**src/rtl/pe_id_config_loader_pkg.sv**
```systemverilog
// Shared types and constants for the PE-array ID configuration loader.
// Holds the data-type codes, the disabled-ID values and the loader FSM states.
package pe_id_config_loader_pkg;

  localparam int NUM_ID_TYPES = 4;
  localparam int TYPE_W       = 2;
  localparam int ROW_W        = 3;
  localparam int COL_W        = 3;
  localparam int ID_W         = 5;
  localparam int LN_W         = 5;

  // All-ones IDs mark a disabled multicast controller; they are sent like any other value.
  localparam logic [4:0] XID_OFF = 5'd31;
  localparam logic [2:0] YID_OFF = 3'd7;

  localparam logic [TYPE_W-1:0] TYPE_FILTER = 2'd0;
  localparam logic [TYPE_W-1:0] TYPE_IFMAP  = 2'd1;
  localparam logic [TYPE_W-1:0] TYPE_IPSUM  = 2'd2;
  localparam logic [TYPE_W-1:0] TYPE_OPSUM  = 2'd3;

  typedef enum logic [2:0] {
    S_IDLE,
    S_LOAD_Y,
    S_LOAD_X,
    S_LOAD_LN,
    S_FIN
  } state_t;

endpackage

```
**src/rtl/pe_id_config_loader_if.sv**
```systemverilog
// Valid/ready config bus carrying one multicast-controller ID per transfer.
interface pe_id_config_loader_if;
  import pe_id_config_loader_pkg::*;

  logic              cfg_valid;
  logic              cfg_ready;
  logic [TYPE_W-1:0] cfg_type;
  logic              cfg_is_y;
  logic [ROW_W-1:0]  cfg_row;
  logic [COL_W-1:0]  cfg_col;
  logic [ID_W-1:0]   cfg_id;

  modport master (
    output cfg_valid, cfg_type, cfg_is_y, cfg_row, cfg_col, cfg_id,
    input  cfg_ready
  );

  modport slave (
    input  cfg_valid, cfg_type, cfg_is_y, cfg_row, cfg_col, cfg_id,
    output cfg_ready
  );

endinterface

```
**src/rtl/pe_id_config_loader.sv**
```systemverilog
// Snapshots the X/Y ID tables and LN_config on start, then serialises every Y and X
// multicast-controller ID over the config bus, type by type, followed by one LN write.
module pe_id_config_loader
  import pe_id_config_loader_pkg::*;
#(
  parameter int NUM_ROW = 6,
  parameter int NUM_COL = 8,
  parameter int XID_W   = 5,
  parameter int YID_W   = 3
) (
  input  logic                                       clk,
  input  logic                                       rst,
  input  logic                                       start,
  input  logic                                       abort,
  input  logic [NUM_ID_TYPES*NUM_ROW*NUM_COL*XID_W-1:0] xid_flat,
  input  logic [NUM_ID_TYPES*NUM_ROW*YID_W-1:0]      yid_flat,
  input  logic [LN_W-1:0]                            ln_config,
  pe_id_config_loader_if.master                      cfg,
  output logic                                       ln_we,
  output logic [LN_W-1:0]                            ln_out,
  output logic                                       busy,
  output logic                                       done
);

  localparam int XTAB_W = NUM_ID_TYPES * NUM_ROW * NUM_COL * XID_W;
  localparam int YTAB_W = NUM_ID_TYPES * NUM_ROW * YID_W;
  localparam logic [ROW_W-1:0] LAST_ROW = ROW_W'(NUM_ROW - 1);
  localparam logic [COL_W-1:0] LAST_COL = COL_W'(NUM_COL - 1);

  state_t             state, state_nxt;
  logic [TYPE_W-1:0]  type_q, type_nxt;
  logic [ROW_W-1:0]   row_q, row_nxt;
  logic [COL_W-1:0]   col_q, col_nxt;
  logic [XTAB_W-1:0]  xid_snap;
  logic [YTAB_W-1:0]  yid_snap;
  logic [LN_W-1:0]    ln_snap;
  logic               load_st;
  logic               xfer;
  logic               snap_en;
  logic               ln_load;

  // Table entry select: Y tables indexed [type][row], X tables [type][row*NUM_COL+col].
  function automatic logic [ID_W-1:0] entry_id(
    input logic [TYPE_W-1:0] t,
    input logic [ROW_W-1:0]  r,
    input logic [COL_W-1:0]  c,
    input logic              is_y,
    input logic [XTAB_W-1:0] xt,
    input logic [YTAB_W-1:0] yt
  );
    int yi;
    int xi;
    yi = int'(t) * NUM_ROW + int'(r);
    xi = yi * NUM_COL + int'(c);
    if (is_y) return ID_W'(yt[yi*YID_W +: YID_W]);
    return ID_W'(xt[xi*XID_W +: XID_W]);
  endfunction

  assign load_st       = (state == S_LOAD_Y) || (state == S_LOAD_X);
  assign xfer          = load_st && cfg.cfg_ready;
  assign cfg.cfg_valid = load_st;
  assign cfg.cfg_is_y  = (state == S_LOAD_Y);
  assign cfg.cfg_type  = type_q;
  assign cfg.cfg_row   = row_q;
  assign cfg.cfg_col   = cfg.cfg_is_y ? '0 : col_q;
  assign cfg.cfg_id    = entry_id(type_q, row_q, col_q, cfg.cfg_is_y, xid_snap, yid_snap);

  always_ff @(posedge clk or posedge rst) begin
    if (rst) state <= S_IDLE;
    else     state <= state_nxt;
  end

  always_comb begin
    state_nxt = state;
    type_nxt  = type_q;
    row_nxt   = row_q;
    col_nxt   = col_q;
    snap_en   = 1'b0;
    ln_load   = 1'b0;
    ln_we     = 1'b0;
    busy      = 1'b0;
    done      = 1'b0;
    case (state)
      S_IDLE: begin
        if (start) begin
          state_nxt = S_LOAD_Y;
          type_nxt  = TYPE_FILTER;
          row_nxt   = '0;
          col_nxt   = '0;
          snap_en   = 1'b1;
        end
      end
      S_LOAD_Y: begin
        busy = 1'b1;
        if (xfer) begin
          if (row_q == LAST_ROW) begin
            row_nxt   = '0;
            state_nxt = S_LOAD_X;
          end else begin
            row_nxt = row_q + 1'b1;
          end
        end
      end
      S_LOAD_X: begin
        busy = 1'b1;
        if (xfer) begin
          if (col_q != LAST_COL) begin
            col_nxt = col_q + 1'b1;
          end else begin
            col_nxt = '0;
            if (row_q != LAST_ROW) begin
              row_nxt = row_q + 1'b1;
            end else begin
              row_nxt = '0;
              // After the last data type the LN word follows instead of a type wrap.
              if (type_q == TYPE_OPSUM) begin
                type_nxt  = TYPE_FILTER;
                state_nxt = S_LOAD_LN;
                ln_load   = 1'b1;
              end else begin
                type_nxt  = type_q + 1'b1;
                state_nxt = S_LOAD_Y;
              end
            end
          end
        end
      end
      S_LOAD_LN: begin
        busy      = 1'b1;
        ln_we     = 1'b1;
        state_nxt = S_FIN;
      end
      S_FIN: begin
        done      = 1'b1;
        state_nxt = S_IDLE;
      end
      default: state_nxt = S_IDLE;
    endcase
    // A cancelled load must not leave a partial LN write or completion pulse behind.
    if (abort && state != S_IDLE) begin
      state_nxt = S_IDLE;
      ln_load   = 1'b0;
      ln_we     = 1'b0;
      done      = 1'b0;
    end
  end

  always_ff @(posedge clk or posedge rst) begin
    if (rst) begin
      type_q   <= '0;
      row_q    <= '0;
      col_q    <= '0;
      xid_snap <= '0;
      yid_snap <= '0;
      ln_snap  <= '0;
      ln_out   <= '0;
    end else begin
      type_q <= type_nxt;
      row_q  <= row_nxt;
      col_q  <= col_nxt;
      if (snap_en) begin
        xid_snap <= xid_flat;
        yid_snap <= yid_flat;
        ln_snap  <= ln_config;
      end
      if (ln_load) ln_out <= ln_snap;
    end
  end

endmodule
```
**src/flat_wrapper.sv**
```systemverilog
// flat-port wrapper written by rule: the top's interface ports become plain ports
module pe_id_config_loader_flat import pe_id_config_loader_pkg::*;
#(
  parameter int NUM_ROW = 6,
  parameter int NUM_COL = 8,
  parameter int XID_W   = 5,
  parameter int YID_W   = 3
)
  (clk, rst, start, abort, xid_flat, yid_flat, ln_config, ln_we, ln_out, busy, done, cfg_cfg_valid, cfg_cfg_type, cfg_cfg_is_y, cfg_cfg_row, cfg_cfg_col, cfg_cfg_id, cfg_cfg_ready);
  pe_id_config_loader_if cfg_i ();
  input  logic clk;
  input  logic rst;
  input  logic start;
  input  logic abort;
  input  logic [NUM_ID_TYPES*NUM_ROW*NUM_COL*XID_W-1:0] xid_flat;
  input  logic [NUM_ID_TYPES*NUM_ROW*YID_W-1:0] yid_flat;
  input  logic [LN_W-1:0] ln_config;
  output logic ln_we;
  output logic [LN_W-1:0] ln_out;
  output logic busy;
  output logic done;
  output wire logic [$bits(cfg_i.cfg_valid)-1:0] cfg_cfg_valid;
  output wire logic [$bits(cfg_i.cfg_type)-1:0] cfg_cfg_type;
  output wire logic [$bits(cfg_i.cfg_is_y)-1:0] cfg_cfg_is_y;
  output wire logic [$bits(cfg_i.cfg_row)-1:0] cfg_cfg_row;
  output wire logic [$bits(cfg_i.cfg_col)-1:0] cfg_cfg_col;
  output wire logic [$bits(cfg_i.cfg_id)-1:0] cfg_cfg_id;
  input wire logic [$bits(cfg_i.cfg_ready)-1:0] cfg_cfg_ready;
  assign cfg_cfg_valid = cfg_i.cfg_valid;
  assign cfg_cfg_type = cfg_i.cfg_type;
  assign cfg_cfg_is_y = cfg_i.cfg_is_y;
  assign cfg_cfg_row = cfg_i.cfg_row;
  assign cfg_cfg_col = cfg_i.cfg_col;
  assign cfg_cfg_id = cfg_i.cfg_id;
  assign cfg_i.cfg_ready = cfg_cfg_ready;
  pe_id_config_loader #(.NUM_ROW(NUM_ROW), .NUM_COL(NUM_COL), .XID_W(XID_W), .YID_W(YID_W)) u_core (.clk(clk), .rst(rst), .start(start), .abort(abort), .xid_flat(xid_flat), .yid_flat(yid_flat), .ln_config(ln_config), .cfg(cfg_i), .ln_we(ln_we), .ln_out(ln_out), .busy(busy), .done(done));
endmodule
```
**config.mk**
```make
export PLATFORM = ihp-sg13g2
export DESIGN_NAME = pe_id_config_loader_flat
export DESIGN_NICKNAME = d
export VERILOG_FILES = /design/src/rtl/pe_id_config_loader_pkg.sv /design/src/rtl/pe_id_config_loader_if.sv /design/src/rtl/pe_id_config_loader.sv /design/src/flat_wrapper.sv
export SDC_FILE = /design/constraint.sdc
export NUM_CORES = 2
export LEC_CHECK = 0
export ABC_AREA = 1
export BUFFER_PORTS_ARGS = -buffer_cell sg13g2_buf_4
export CAP_MARGIN = 40
export CELL_PAD_IN_SITES_DETAIL_PLACEMENT = 1
export CELL_PAD_IN_SITES_GLOBAL_PLACEMENT = 1
export CORE_MARGIN = 25
export CORE_UTILIZATION = 46
export DETAILED_ROUTE_END_ITERATION = 10
export HOLD_SLACK_MARGIN = 0.05
export MAX_ROUTING_LAYER = Metal4
export PLACE_DENSITY_LB_ADDON = 0.1
export SETUP_SLACK_MARGIN = 0.05
export SYNTH_ARGS = -nofsm -noshare
export SYNTH_HDL_FRONTEND = slang
export SYNTH_SLANG_ARGS = --single-unit
```
**constraint.sdc**
```tcl
create_clock -name clk -period 30.5 [get_ports clk]
set_clock_uncertainty 0.2 [all_clocks]
set_input_delay 6.1 -clock clk [delete_from_list [all_inputs] [get_ports clk]]
set_output_delay 6.1 -clock clk [all_outputs]
set_load 0.02 [all_outputs]
```
==> run summary <==
Area Growth Syn to Fin - 17.9%
failing checks - max-fanout violations
largest family of logic cells by synthesized area - compound AO/OA/AOI/OAI gates
via count - 78,200
number of buffers created by CTS - 181
status - complete, but fails checks
CTS sink cnt - 1,053
n_diodes - 0
number of hold buffers added after cts - 0
Core Footprint - 289,000 um2
WL final - 446,000 um
largest area contributor in the netlist - dfrbpq_1
Finished Core Util - 54.5%
Yosys warnings - 1
CP peak stage delay - 0.15 ns
vias per cell - 6.69
dpl cell area - 149,000 um2
Total Die Area - 347,000 um2
Final min period - 12.84 ns
Yosys cell types - 35
Worst slew margin - 69.1%
Remaining DRCs - 0
syn_area_per_cell - 13.4 um2
clock latency on the worst-skew pair - 0.44 ns
Max-cap violations - 0
CP startpoint kind - input pin
Slowest cell on crit path - buf_4
final setup vio count - 0
CP Cell Sequence - buf_4 -> inv_1 -> nand2_1 -> nor3_1 -> buf_4
Primary FF master, synth - dfrbpq_1
FILL cells - 20,400
Worst R2R Path Depth - 17
setup bufs post-CTS - 0
Post-synth top cells - 2,220 x nand2_1, 2,154 x o21ai_1, 1,053 x dfrbpq_1
# rows - 142
number of cells on the critical path - 5
post-synthesis xor/xnor area fraction - 0.120%
Tot GR Track Use - 22.0%
final hold vios - 0
post-route setup TNS - 0 ns
routability cong. - 0.742
hold depth - 2
grt ovf - 0
max-fanout violation count - 1
post-synthesis simple-gate area fraction - 20.2%
sequential share of the synthesized area - 38.6%
cell family with most CP delay - buffers and inverters
wire per inst - 38.1 um
Initial DRT Pass Iterations - 5
H-Tree Depth - 5
WHS - 0.116 ns
Final Cell Area - 157,000 um2
Post-DRT Antenna Nets - 0
Synth area leaders - dfrbpq_1 39%, o21ai_1 15%, nand2_1 12%, mux2_1 7.9%, a21oi_1 5.7%
number of I/O port buffers - 1,064
Fmax - 77.9 MHz
Starting Density - 46.2%
number of synthesized register bits - 1,053
layout cell share with drive strength beyond 1 - 11.2%
CTS root buf - buf_16
Crit path required time - 24.20 ns
CTS tree - built
Hold Path Class - flip-flop to flip-flop
wire length of the first global-routing pass - 635,000 um
Syn Inst Count - 9,935
mux cell area share after synthesis - 7.87%
# Taps - 0
Sequential Area - 51,600 um2
syn nets - 11,000
# IOs - 1,065
compound-cell area share of the yosys netlist - 22.8%
vias in the first global route - 78,600
final worst path period share - 42.1%
Slew @ Worst Pin - 0.775 ns
Final Slew Violations - 0
critical path's most frequent cell - buf_4
largest net degree at the start of global routing - 17
Clock transition at path regs - 0.02 ns
Die Wd - 589 um
CP bufs+invs - 3
synthesized area - 134,000 um2
Critical Path Sink Type - output pin
DP Wirelength - 375,000 um
top cell type's share of synthesized area - 38.6%
maximum root-to-sink buffer count - 4
count leader, synth - nand2_1
number of DRC markers in iteration 0 - 5,591
CP arrival - 6.54 ns
antenna violations before repair - 0
Crit Path Max Fanout - 5
multi-input combinational cell area - 68,000 um2
CP Class - input pin to output pin
# resized after CTS - 0
Chip Height - 589 um
post-layout net count - 12,700
RSZ-0062 raised after global routing - false
-- cell families after synthesis --
| family | after synthesis |
|---|---|
| AND/OR/NAND/NOR | 3467 |
| AO/OA/AOI/OAI | 3240 |
| buffers and inverters | 1585 |
| flip-flops | 1053 |
| multiplexers | 579 |
| XOR/XNOR | 11 |
-- tightest hold or removal path: stages (launching register included) --
cell and delay [ns]:
dfrbpq_1 0.18, nand2_1 0.05, o21ai_1 0.05
-- final timing paths --
path	start	endpoint	slack (ns)
min in group asynchronous	rst	u_core.xid_snap[902]	6.24
min	u_core.ln_out[4]	u_core.ln_out[4]	0.12
min reg2reg	u_core.ln_out[4]	u_core.ln_out[4]	0.12
max in group asynchronous	rst	u_core.xid_snap[268]	21.78
max reg2reg	u_core.state[2]	u_core.xid_snap[412]	26.49
max	abort	done	17.66
-- through the flow --
step	std cells	worst slack, ns
2_1_floorplan	9935	6.37
3_3_place_gp	11500	17.67
3_5_place_dp	11500	17.67
4_1_cts	11700	17.67
5_1_grt	11700	17.62
6_report	11700	17.66
-- cell usage in the layout, fill, tap and decap left out, types with 14 or more instances in the layout --
master    instances
nand2_1        2220
o21ai_1        2154
buf_1          1384
buf_4          1064
dfrbpq_1       1053
a21oi_1         844
inv_1           703
mux2_1          579
nor2_1          406
nand2b_1        338
nand3_1         299
buf_16          185
a221oi_1        136
a22oi_1          70
nor3_1           60
nand2_2          35
a21o_1           34
nand4_1          30
nor4_1           15
nor2b_1          14
nand3b_1         14
-- flip-flops by register name (all words and copies together), names as in the netlist --
signal and flops:
u_core.cfg.cfg_row 3, u_core.cfg.cfg_type 2, u_core.col_q 3, u_core.ln_out 5
u_core.ln_snap 5, u_core.state 3, u_core.xid_snap 960, u_core.yid_snap 72
-- metal layers --
metal	GRT usage, %	vias to the layer above	wire length [um]
Metal1	-	37800	-
Metal2	38.7	37700	224000
Metal3	25.2	2732	196000
Metal4	1.23	0	26800
Metal5	-	-	0
-- area by class of cell --
cell class              instances  area share, %
clock buffers                 185           5.33
multi-input cells            7297           43.2
repair buffers               2448           16.2
clock inverters                 2        0.00807
flip-flops and latches       1053           32.8
inverters                     716           2.51
Power is left out: the tool's default activity adds up to more than one toggle a clock period on the data nets, which glitch-free logic cannot reach.
